`config.mk`:
```
export PLATFORM = asap7
export DESIGN_NAME = acc_control_unit
export DESIGN_NICKNAME = d
export VERILOG_FILES = /design/src/rtl/acc_control_unit.sv
export SDC_FILE = /design/constraint.sdc
export NUM_CORES = 1
export LEC_CHECK = 0
export ABC_AREA = 0
export BUFFER_PORTS_ARGS = -buffer_cell BUFx2_ASAP7_75t_R
export CORE_MARGIN = 2.5
export CORE_UTILIZATION = 50
export CORNER = TC
export DETAILED_ROUTE_END_ITERATION = 6
export HOLD_SLACK_MARGIN = 6.0
export PLACE_DENSITY_LB_ADDON = 0.12
export SKIP_LAST_GASP = 1
export SLEW_MARGIN = 20
export SYNTH_ARGS = -nofsm -noshare
export SYNTH_HDL_FRONTEND = slang
export SYNTH_SLANG_ARGS = --single-unit
export TNS_END_PERCENT = 30
```
`constraint.sdc`:
```
# times in ps, capacitances in fF
create_clock -name clk_i -period 550 [get_ports clk_i]
set_input_delay 55 -clock clk_i [delete_from_list [all_inputs] [get_ports clk_i]]
set_output_delay 55 -clock clk_i [all_outputs]
set_load 0.5 [all_outputs]
```
`src/rtl/acc_control_unit.sv`:
```
// Multicycle fetch/decode/execute sequencer for the 8-bit accumulator CPU.
// Owns PC, IR, OPR, ACC and flags; drives the external ALU and the 256-byte memory.
module acc_control_unit #(
  parameter logic [7:0] RESET_PC        = 8'h00,
  parameter bit         HALT_ON_ILLEGAL = 1'b0
) (
  input  logic       clk_i,
  input  logic       reset_i,
  output logic [7:0] mem_addr_o,
  input  logic [7:0] mem_rdata_i,
  output logic [7:0] mem_wdata_o,
  output logic       mem_we_o,
  output logic [7:0] alu_x_o,
  output logic [7:0] alu_y_o,
  output logic [2:0] alu_op_o,
  input  logic [7:0] alu_r_i,
  input  logic [1:0] alu_flags_i,
  output logic [7:0] acc_o,
  output logic [1:0] flags_o,
  output logic [7:0] pc_o,
  output logic       halted_o,
  output logic       retire_o
);

  localparam int unsigned DW = 8;

  localparam logic [3:0] OP_NOP = 4'h0;
  localparam logic [3:0] OP_LDI = 4'h1;
  localparam logic [3:0] OP_LDA = 4'h2;
  localparam logic [3:0] OP_STA = 4'h3;
  localparam logic [3:0] OP_ADD = 4'h4;
  localparam logic [3:0] OP_SUB = 4'h5;
  localparam logic [3:0] OP_JMP = 4'h6;
  localparam logic [3:0] OP_JZ  = 4'h7;
  localparam logic [3:0] OP_JC  = 4'h8;
  localparam logic [3:0] OP_HLT = 4'hF;

  localparam logic [2:0] ALU_ADD = 3'b000;
  localparam logic [2:0] ALU_SUB = 3'b001;
  localparam logic [2:0] ALU_LDA = 3'b010;
  localparam logic [2:0] ALU_LDI = 3'b111;

  typedef enum logic [3:0] {
    S_F1, S_F2, S_A1, S_A2, S_EXI, S_M1, S_EX, S_ST, S_HALT
  } state_t;

  state_t          state, state_d;
  logic [DW-1:0]   pc, pc_d, opr, opr_d, acc, acc_d;
  logic [3:0]      ir_op, ir_op_d;
  logic [1:0]      flags, flags_d;
  logic [DW-1:0]   pc_inc;
  logic [3:0]      fetch_op;
  logic            fetch_illegal;

  assign pc_inc        = DW'(pc + DW'(1));
  assign fetch_op      = mem_rdata_i[7:4];
  assign fetch_illegal = (fetch_op >= 4'h9) && (fetch_op <= 4'hE);

  assign mem_wdata_o = acc;
  assign alu_x_o     = acc;
  assign acc_o       = acc;
  assign flags_o     = flags;
  assign pc_o        = pc;

  // State register and datapath registers; reset overrides everything.
  always_ff @(posedge clk_i) begin
    if (reset_i) begin
      state <= S_F1;
      pc    <= RESET_PC;
      ir_op <= '0;
      opr   <= '0;
      acc   <= '0;
      flags <= '0;
    end else begin
      state <= state_d;
      pc    <= pc_d;
      ir_op <= ir_op_d;
      opr   <= opr_d;
      acc   <= acc_d;
      flags <= flags_d;
    end
  end

  // Next-state, datapath next values and per-state outputs.
  always_comb begin
    state_d    = state;
    pc_d       = pc;
    ir_op_d    = ir_op;
    opr_d      = opr;
    acc_d      = acc;
    flags_d    = flags;
    mem_addr_o = pc;
    mem_we_o   = 1'b0;
    alu_y_o    = '0;
    alu_op_o   = ALU_LDA;
    retire_o   = 1'b0;
    halted_o   = 1'b0;
    unique case (state)
      S_F1: state_d = S_F2;
      S_F2: begin
        ir_op_d = fetch_op;
        pc_d    = pc_inc;
        if (fetch_op == OP_NOP || (fetch_illegal && !HALT_ON_ILLEGAL)) begin
          retire_o = 1'b1;
          state_d  = S_F1;
        end else if (fetch_op == OP_HLT || fetch_illegal) begin
          retire_o = 1'b1;
          state_d  = S_HALT;
        end else begin
          state_d = S_A1;
        end
      end
      S_A1: state_d = S_A2;
      S_A2: begin
        opr_d = mem_rdata_i;
        pc_d  = pc_inc;
        case (ir_op)
          OP_LDI:                 state_d = S_EXI;
          OP_LDA, OP_ADD, OP_SUB: state_d = S_M1;
          OP_STA:                 state_d = S_ST;
          default: begin
            // Jumps: a taken branch replaces the operand-fetch increment.
            if (ir_op == OP_JMP || (ir_op == OP_JZ && flags[0]) ||
                (ir_op == OP_JC && flags[1]))
              pc_d = mem_rdata_i;
            retire_o = 1'b1;
            state_d  = S_F1;
          end
        endcase
      end
      S_EXI: begin
        alu_op_o   = ALU_LDI;
        alu_y_o    = opr;
        acc_d      = alu_r_i;
        flags_d[0] = alu_flags_i[0];
        retire_o   = 1'b1;
        state_d    = S_F1;
      end
      S_M1: begin
        mem_addr_o = opr;
        state_d    = S_EX;
      end
      S_EX: begin
        alu_y_o = mem_rdata_i;
        case (ir_op)
          OP_ADD:  alu_op_o = ALU_ADD;
          OP_SUB:  alu_op_o = ALU_SUB;
          default: alu_op_o = ALU_LDA;
        endcase
        acc_d      = alu_r_i;
        flags_d[0] = alu_flags_i[0];
        if (ir_op == OP_ADD || ir_op == OP_SUB)
          flags_d[1] = alu_flags_i[1];
        retire_o = 1'b1;
        state_d  = S_F1;
      end
      S_ST: begin
        mem_addr_o = opr;
        // A store coinciding with reset must not reach memory.
        mem_we_o   = !reset_i;
        retire_o   = 1'b1;
        state_d    = S_F1;
      end
      S_HALT: halted_o = 1'b1;
      default: state_d = S_F1;
    endcase
  end

endmodule

```
==> results.yml, run 1 <==
status:
  outcome: "finished, final reports clean"
finish:
  final_net_count: 324
  syn_to_final_growth_pct: 15.8
  insertedDiodeCount: 0
  final_layout_size_suffix_gt1_share_pct: 52.1
  filler_free_cell_count_of_the_finished_design: 361
  fillerInstances: 353
floorplanning:
  coreArea_um2: 58.8
  die_w_um: 12.9
  row_count: 28
  chipHeight_um: 12.9
  floorplan.initialDensity_pct: 52.5
  design.die.area_um2: 165
  floorplan.io_pins: 76
placement:
  placement.io_buffers: 75
  post-place-cells: 353
  gp_congestion: 0.530
  dp_hpwl_um: 609
synth:
  synthesis.area_per_instance_um2: 0.121
  ys_types: 34
  synth_top_area_cell: "DFFHQNx1_ASAP7_75t_R"
  postSynthCellCount: 255
  yosys.area_share.xor_xnor_pct: 1.04
  synthAdderAreaFrac_pct: 0
  syn_area_um2: 30.9
  main_combinational_cell_family_by_area_after_synthesis: "compound AO/OA/AOI/OAI gates"
  area_fraction_in_and_or_nand_and_nor_cells_after_synthesis_pct: 24.5
  ys.warnings.count: 1
  synth_compound_area_share_pct: 28.0
  synth_seq_cells: 34
  synth.top_cell.area_share_pct: 32.1
  yosysSeqAreaShare_pct: 32.1
  synth_nets: 275
  synth.top_cells.by_area: "DFFHQNx1_ASAP7_75t_R, OA211x2_ASAP7_75t_R, NAND2x1_ASAP7_75t_R, BUFx2_ASAP7_75t_R, OA21x2_ASAP7_75t_R"
sta:
  period_minus_slack_ps: 384
  final.setup_skew_ps: 4.57
  setup_total_negative_slack_ps: 0
  rsz_0062_raised_after_global_routing: "false"
  timing.final.max_slew_violations: 0
  worstMarginPinSlew_ps: 212
  period_share_pct: 69.8
  finalSetupViolCount: 0
  fmax_mhz: 2610
  finalHoldViolCount: 0
  slew_headroom_pct: 33.8
  fin_worst_hold_slack_ps: 30.9
critical_path:
  path_cells: "INVx4 -> OR3x1 -> OR5x1 -> OAI22x1 -> BUFx2"
  ff2ff_path_depth: 5
  critPathTopFamily: "simple AND/OR/NAND/NOR gates"
  critPathCaptureType: "output port"
  cpMaxStageDelayCell: "DFFHQNx1_ASAP7_75t_R"
  worst_ep_arrival_ps: 329
  critPathLaunchType: "register"
  cpPeakStageDelay_ps: 87
  path_max_fanout: 11
  startpoint_of_the_lowest_slack_register_to_register_path: "state[2]$_SDFFE_PP0N_"
  startpoint: "state[0]$_SDFFE_PP0N_"
  critical_path_cell_count: 5
  worstSetupPathType: "register to output port"
  endpoint_of_the_worst_setup_timing_path: "alu_op_o[0]"
  critPathBufInv: 2
  crit_required_ps: 495
  r2r-end: "pc_o[7]$_SDFFE_PP0P_"
  r2r_setup_slack_ps: 262
global_routing:
  m3_track_demand_over_resource_pct: 10.5
  grt_first_pass_wirelength_um: 1190
  use_m2_pct: 11.5
  globalRoute.totalOverflow: 0
  global_route.peak_usage_layer: "M2"
  gr-usage-all-layers_pct: 5.62
  global_routing_usage_on_m4_pct: 3.01
  grt_pass1_vias: 2249
  grt_max_degree: 36
flow_run:
  timing.max_cap.violations: 0
power:
  power_per_cell_area_nw_per_um2: 4350
  p_int_mw: 0.112
  power_leakage_nw: 37.4
  pwr-share-seq_pct: 52.1
  report.power.total_mw: 0.155
  power.switching_fraction_pct: 27.7
  power_frac_clock_pct: 29.8
  p_sw_mw: 0.0431
  logic_gate_share_of_total_power_pct: 18.1
  power.ir.vdd_worst_mv: 1.21
route:
  post-route-drc-count: 0
  routed_via_density: 6.99
  num_vias: 2523
  drt_pre_antenna_iters: 4
  route.detailed.wl_per_inst_um: 2.19
  antenna_left: 0
  route.final.wire_length_um: 792
  drt_first_iter_violations: 60
worst_hold_path:
  hold_class: "primary input to register"
clock_network:
  clockRootBuffer: "BUFx2_ASAP7_75t_R"
  clock_sink_count: 34
  holdBufCountCts: 0
  path_clk_slew_ps: 32
  post-cts-setup-buffer-count: 0
  cts-htree-levels: 2
  clk_latency_ps: 52
  post_cts.resized_instances: 0
  cts_tree: "done"
  clockBufferDepth: 2
  cts_buffers: 5
cell usage after synthesis (all sizes together):
cell	n
BUF	34
DFFHQN	34
OA211	33
NAND2	32
INV	29
OA21	17
OR2	12
OR3	10
AND3	9
AO21	7
AO32	7
AOI22	7
AND4	5
OR5	4
OR4	3
AND2	2
NOR2	2
AND5	1
AO33	1
AOI211	1
NAND3	1
OAI21	1
OAI22	1
XNOR2	1
XOR2	1
placed cells by master, fill, tap and decap left out, types with 2 or more instances in the layout:
cell / count
AND3x1_ASAP7_75t_R: 9
AND4x1_ASAP7_75t_R: 5
AO21x1_ASAP7_75t_R: 6
AO32x1_ASAP7_75t_R: 7
AOI22x1_ASAP7_75t_R: 7
BUFx2_ASAP7_75t_R: 81
DFFHQNx1_ASAP7_75t_R: 34
INVx1_ASAP7_75t_R: 24
INVx2_ASAP7_75t_R: 4
NAND2x1_ASAP7_75t_R: 31
NOR2x1_ASAP7_75t_R: 2
OA211x2_ASAP7_75t_R: 33
OA21x2_ASAP7_75t_R: 17
OR2x2_ASAP7_75t_R: 12
OR3x1_ASAP7_75t_R: 9
OR4x1_ASAP7_75t_R: 3
OR5x1_ASAP7_75t_R: 4
final cells by class:
| cell class | instances | area, um^2 | share of cell area [%] |
|---|---|---|---|
| Inverter | 29 | 1.37 | 3.84 |
| Timing Repair Buffer | 76 | 5.55 | 15.5 |
| Tap cell | 56 | 1.63 | 4.57 |
| Multi-Input combinational cell | 158 | 16.5 | 46.2 |
| Sequential cell | 34 | 9.91 | 27.7 |
| Clock buffer | 8 | 0.758 | 2.12 |
power groups by stage:
stage	Combinational, mW	Sequential (mW)	Clock (mW)
2_1_floorplan	0.0233	0.0834	0
3_3_place_gp	0.0279	0.0842	0
3_5_place_dp	0.0281	0.0843	0
4_1_cts	0.0282	0.0810	0.0469
5_1_grt	0.0297	0.0812	0.0490
6_report	0.0281	0.0810	0.0463
registers in the layout, indices dropped and copies added, names as in the netlist:
register and flops:
acc_o 8, ir_op 4, flags_o 2, pc_o 8, state 4, opr 8
stage by stage:
step                setup slack (ps)  cell area [um^2]  utilization (%)
finish                           166              35.7             60.8
global placement                 232              35.0             59.5
CTS                              166              35.7             60.8
floorplan                        288              30.9                -
detailed placement               229              35.0             59.5
global route                     149              35.7             60.8
logic make-up after synthesis:
family                 Yosys count
AND/OR/NAND/NOR                 81
AO/OA/AOI/OAI                   75
buffers and inverters           63
flip-flops                      34
XOR/XNOR                         2
layer usage:
layer,part of all wire [%],wire (um),vias to the layer above
M1,-,-,984
M2,36,285,1325
M3,45,356,165
M4,12,98,49
M5,6.4,51,0
M6,0,0,0
M7,0,0,-
how the worst min path moves through the flow:
| stage | start | to | cells after the start | slack [ps] |
|---|---|---|---|---|
| after floorplan | state[3]$_SDFFE_PP0N_ | state[2]$_SDFFE_PP0N_ | 1 | 70 |
| after global placement | state[3]$_SDFFE_PP0N_ | state[2]$_SDFFE_PP0N_ | 1 | 73 |
| after detailed placement | state[3]$_SDFFE_PP0N_ | state[2]$_SDFFE_PP0N_ | 1 | 74 |
| after CTS | alu_flags_i[1] | flags_o[1]$_SDFFE_PP0P_ | 2 | 30 |
| after global routing | alu_flags_i[1] | flags_o[1]$_SDFFE_PP0P_ | 2 | 27 |
| final | alu_flags_i[1] | flags_o[1]$_SDFFE_PP0P_ | 2 | 31 |
Note: power is estimated with default switching activity, not from simulation.
==> inputs of run 2 (changes only) <==
==> constraint.sdc (replaced) <==
# times in ps, capacitances in fF
create_clock -name clk_i -period 370 [get_ports clk_i]
set_input_delay 37 -clock clk_i [delete_from_list [all_inputs] [get_ports clk_i]]
set_output_delay 37 -clock clk_i [all_outputs]
set_load 0.5 [all_outputs]
==> results.yml, run 2 (same netlist as run 1, synthesis figures left out) <==
critical_path:
  startpoint: "state[2]$_SDFFE_PP0N_"
  worst_ep_arrival_ps: 306
  r2r-end: "pc_o[3]$_SDFFE_PP0P_"
  critPathLaunchType: "register"
  worstSetupPathType: "register to output port"
  path_max_fanout: 18
  startpoint_of_the_lowest_slack_register_to_register_path: "state[0]$_SDFFE_PP0N_"
  crit_required_ps: 333
  critPathCaptureType: "output port"
  ff2ff_path_depth: 5
  r2r_setup_slack_ps: 87
floorplanning:
  floorplan.io_pins: 76
  row_count: 28
  design.die.area_um2: 165
  floorplan.initialDensity_pct: 52.5
  chipHeight_um: 12.9
  coreArea_um2: 58.8
  die_w_um: 12.9
sta:
  finalSetupViolCount: 0
  rsz_0062_raised_after_global_routing: "false"
  setup_total_negative_slack_ps: 0
  slew_headroom_pct: 59.3
  worstMarginPinSlew_ps: 130
  timing.final.max_slew_violations: 0
  fmax_mhz: 2910
  period_share_pct: 92.8
  final.setup_skew_ps: 5.08
  period_minus_slack_ps: 343
  finalHoldViolCount: 0
finish:
  insertedDiodeCount: 0
  final_net_count: 326
  layout_commonest_cell: "BUFx2_ASAP7_75t_R"
  syn_to_final_growth_pct: 16.4
  fillerInstances: 340
  mostFrequentLayoutCells: "BUFx2_ASAP7_75t_R, DFFHQNx1_ASAP7_75t_R, OA211x2_ASAP7_75t_R"
  final_core_util_pct: 61.1
  final_layout_size_suffix_gt1_share_pct: 52.4
power:
  power.switching_fraction_pct: 27.8
  p_sw_mw: 0.0644
  p_int_mw: 0.167
  power_frac_clock_pct: 29.9
  power_leakage_nw: 37.7
  power_per_cell_area_nw_per_um2: 6450
  pwr-share-seq_pct: 52.2
  logic_gate_share_of_total_power_pct: 17.8
  report.power.total_mw: 0.232
  power.ir.vdd_worst_mv: 1.55
route:
  routed_via_density: 6.85
  route.final.wire_length_um: 779
  post-route-drc-count: 0
  route.detailed.wl_per_inst_um: 2.15
  drt_first_iter_violations: 70
  drt_pre_antenna_iters: 3
  num_vias: 2486
  antenna_left: 0
global_routing:
  grt_pass1_vias: 2219
  grt_max_degree: 23
  globalRoute.totalOverflow: 0
  grt_first_pass_wirelength_um: 1190
  gr-usage-all-layers_pct: 5.63
clock_network:
  clockBufferDepth: 2
  clock_sink_count: 34
  cts-htree-levels: 2
  clockRootBuffer: "BUFx2_ASAP7_75t_R"
  cts_buffers: 5
  post-cts-setup-buffer-count: 0
  clk_latency_ps: 53
  holdBufCountCts: 0
  path_clk_slew_ps: 33
  cts_tree: "done"
  post_cts.resized_instances: 0
flow_run:
  timing.max_cap.violations: 0
worst_hold_path:
  hold_path_startpoint: "alu_flags_i[1]"
  whs_path_depth: 2
  holdPathEnd: "flags_o[1]$_SDFFE_PP0P_"
  hold_class: "primary input to register"
placement:
  placement.io_buffers: 75
  gp_congestion: 0.540
  dp_hpwl_um: 605
status:
  outcome: "finished, final reports clean"
==> run 2: layout make-up <==
| cell class | count | area [um^2] | area share (%) |
|---|---|---|---|
| well taps | 56 | 1.63 | 4.55 |
| multi-input cells | 158 | 16.5 | 46.0 |
| inverters | 29 | 1.37 | 3.82 |
| repair buffers | 78 | 5.73 | 16.0 |
| clock buffers | 8 | 0.758 | 2.11 |
| flip-flops and latches | 34 | 9.91 | 27.6 |
==> run 2: how the worst max path moves through the flow <==
stage	to	slack (ps)	depth (start not counted)
6_report	alu_y_o[3]	27	4
5_1_grt	mem_addr_o[1]	12	5
4_1_cts	alu_y_o[3]	25	4
3_5_place_dp	alu_y_o[2]	89	4
3_3_place_gp	alu_y_o[6]	90	4
2_1_floorplan	flags_o[1]$_SDFFE_PP0P_	120	6
==> run 2: critical path, stage by stage (launching register included) <==
cell and delay, ps:
DFFHQNx1_ASAP7_75t_R 91, INVx2_ASAP7_75t_R 21, AND3x1_ASAP7_75t_R 57, OA211x2_ASAP7_75t_R 62
BUFx2_ASAP7_75t_R 21
==> run 2: routing by layer <==
layer	part of all wire [%]	wire, um	GRT usage (%)	vias up
M1	-	-	-	988
M3	43	335	9.92	173
M7	0	0	0	-
M5	7.3	57	2.55	0
M2	35	276	12.1	1272
M6	0	0	0	0
M4	14	109	3.18	53
==> run 2: stage by stage <==
stage | worst slack [ps] | hold slack, ps | area (um^2) | cells
finish | 26.8 | 11.5 | 35.9 | 363
floorplan | 120 | 56.4 | 30.9 | 255
CTS | 25.2 | 10.7 | 35.9 | 363
global route | 12.4 | 8.79 | 35.9 | 363
detailed placement | 89.2 | 73.3 | 35.2 | 355
global placement | 90.4 | 73.5 | 35.2 | 355
==> run 2: power groups by stage <==
| stage | Combinational (mW) | Clock, mW | Sequential [mW] |
|---|---|---|---|
| after floorplan | 0.0347 | 0 | 0.124 |
| after global placement | 0.0412 | 0 | 0.126 |
| after detailed placement | 0.0413 | 0 | 0.126 |
| after CTS | 0.0415 | 0.0697 | 0.121 |
| after global routing | 0.0435 | 0.0730 | 0.121 |
| final | 0.0413 | 0.0693 | 0.121 |
==> inputs of run 3 (changes only) <==
==> constraint.sdc (replaced) <==
# times in ps, capacitances in fF
create_clock -name clk_i -period 370 [get_ports clk_i]
set_input_delay 37 -clock clk_i [delete_from_list [all_inputs] [get_ports clk_i]]
set_output_delay 37 -clock clk_i [all_outputs]
set_load 5 [all_outputs]
==> results.yml, run 3 (same netlist as run 1, synthesis figures left out) <==
clock_network:
  clock_sink_count: 34
  cts-htree-levels: 2
  cts_buffers: 5
  post_cts.resized_instances: 0
  clockRootBuffer: "BUFx2_ASAP7_75t_R"
  clockBufferDepth: 2
  holdBufCountCts: 0
  post-cts-setup-buffer-count: 0
  clk_latency_ps: 52
  path_clk_slew_ps: 32
  cts_tree: "done"
critical_path:
  critPathCaptureType: "output port"
  critPathLaunchType: "register"
  worstSetupPathType: "register to output port"
  worst_ep_arrival_ps: 319
  path_max_fanout: 16
  cpMaxStageDelayCell: "DFFHQNx1_ASAP7_75t_R"
  crit_required_ps: 333
  path_cells: "INVx2 -> AND3x1 -> OA21x2 -> BUFx2"
  cpPeakStageDelay_ps: 89
status:
  outcome: "finished, final reports clean"
power:
  power_frac_clock_pct: 29.1
  p_int_mw: 0.167
  power_per_cell_area_nw_per_um2: 6600
  power_leakage_nw: 37.7
  logic_gate_share_of_total_power_pct: 19.8
  p_sw_mw: 0.0698
  power.switching_fraction_pct: 29.4
  pwr-share-seq_pct: 51.1
  power.ir.vdd_worst_mv: 1.68
route:
  num_vias: 2508
  drt_first_iter_violations: 69
  routed_via_density: 6.91
  post-route-drc-count: 0
  route.final.wire_length_um: 791
  drt_pre_antenna_iters: 3
  route.detailed.wl_per_inst_um: 2.18
  antenna_left: 0
floorplanning:
  floorplan.io_pins: 76
  die_w_um: 12.9
  floorplan.initialDensity_pct: 52.5
  chipHeight_um: 12.9
  coreArea_um2: 58.8
  design.die.area_um2: 165
  row_count: 28
global_routing:
  grt_first_pass_wirelength_um: 1200
  gr-usage-all-layers_pct: 5.65
  globalRoute.totalOverflow: 0
  grt_pass1_vias: 2242
  grt_max_degree: 21
finish:
  syn_to_final_growth_pct: 16.4
  insertedDiodeCount: 0
  final_layout_size_suffix_gt1_share_pct: 52.4
  layout_commonest_cell: "BUFx2_ASAP7_75t_R"
  multi_input_area_um2: 16.5
  sequential_cell_area_um2: 9.91
  mostFrequentLayoutCells: "BUFx2_ASAP7_75t_R, DFFHQNx1_ASAP7_75t_R, OA211x2_ASAP7_75t_R"
  fillerInstances: 369
  final_core_util_pct: 61.1
  final_net_count: 326
sta:
  finalHoldViolCount: 0
  worstMarginPinSlew_ps: 131
  finalWorstSetupSlack_ps: 14.5
  setup_total_negative_slack_ps: 0
  fmax_mhz: 2810
  period_share_pct: 96.1
  final.setup_skew_ps: 4.14
  slew_headroom_pct: 59.2
  fin_worst_hold_slack_ps: 12.6
  rsz_0062_raised_after_global_routing: "false"
  period_minus_slack_ps: 356
  finalSetupViolCount: 0
  timing.final.max_slew_violations: 0
placement:
  dp_hpwl_um: 619
  placement.io_buffers: 75
  gp_congestion: 0.544
  place_ws_ps: 77.0
worst_hold_path:
  hold_class: "primary input to register"
flow_run:
  timing.max_cap.violations: 0
==> run 3: layout make-up <==
| type | instances | area share, % |
|---|---|---|
| multi-input cells | 158 | 46.0 |
| flip-flops and latches | 34 | 27.6 |
| repair buffers | 78 | 16.0 |
| well taps | 56 | 4.55 |
| inverters | 29 | 3.82 |
| clock buffers | 8 | 2.11 |
==> run 3: path summary, 6_finish.rpt <==
check	start	to	slack [ps]	cells past startpoint
worst max-delay path	state[2]$_SDFFE_PP0N_	mem_addr_o[2]	14	4
worst min-delay path	alu_flags_i[1]	flags_o[1]$_SDFFE_PP0P_	13	2
worst max register to register	state[0]$_SDFFE_PP0N_	pc_o[3]$_SDFFE_PP0P_	85	5
worst min register to register	state[3]$_SDFFE_PP0N_	state[2]$_SDFFE_PP0N_	73	1
==> run 3: metrics by stage <==
step	power (mW)	cells	instance area, um^2
global route	0.243	363	35.9
finish	0.237	363	35.9
CTS	0.238	363	35.9
floorplan	0.164	255	30.9
global placement	0.173	355	35.2
detailed placement	0.173	355	35.2
==> run 3: power by group through the flow <==
stage / Combinational [mW] / Clock (mW) / Sequential, mW
2_1_floorplan: 0.0404 / 0 / 0.124
3_3_place_gp: 0.0469 / 0 / 0.126
3_5_place_dp: 0.0469 / 0 / 0.126
4_1_cts: 0.0471 / 0.0699 / 0.121
5_1_grt: 0.0492 / 0.0726 / 0.122
6_report: 0.0468 / 0.0690 / 0.121
==> run 3: worst max-delay path, delay by kind of cell (launching register included) <==
family | cells | cell delay, ps
DFF | 1 | 89
and+or+nand+nor | 1 | 79
buffers and inverters | 2 | 53
AOI/OAI and AO/OA | 1 | 42
==> run 3: metal layers <==
metal | routed length, um | up-vias | global-route usage [%]
M5 | 55 | 0 | 2.40
M1 | - | 988 | -
M7 | 0 | - | 0
M2 | 284 | 1318 | 11.6
M4 | 94 | 50 | 3.23
M3 | 356 | 152 | 10.4
M6 | 0 | 0 | 0
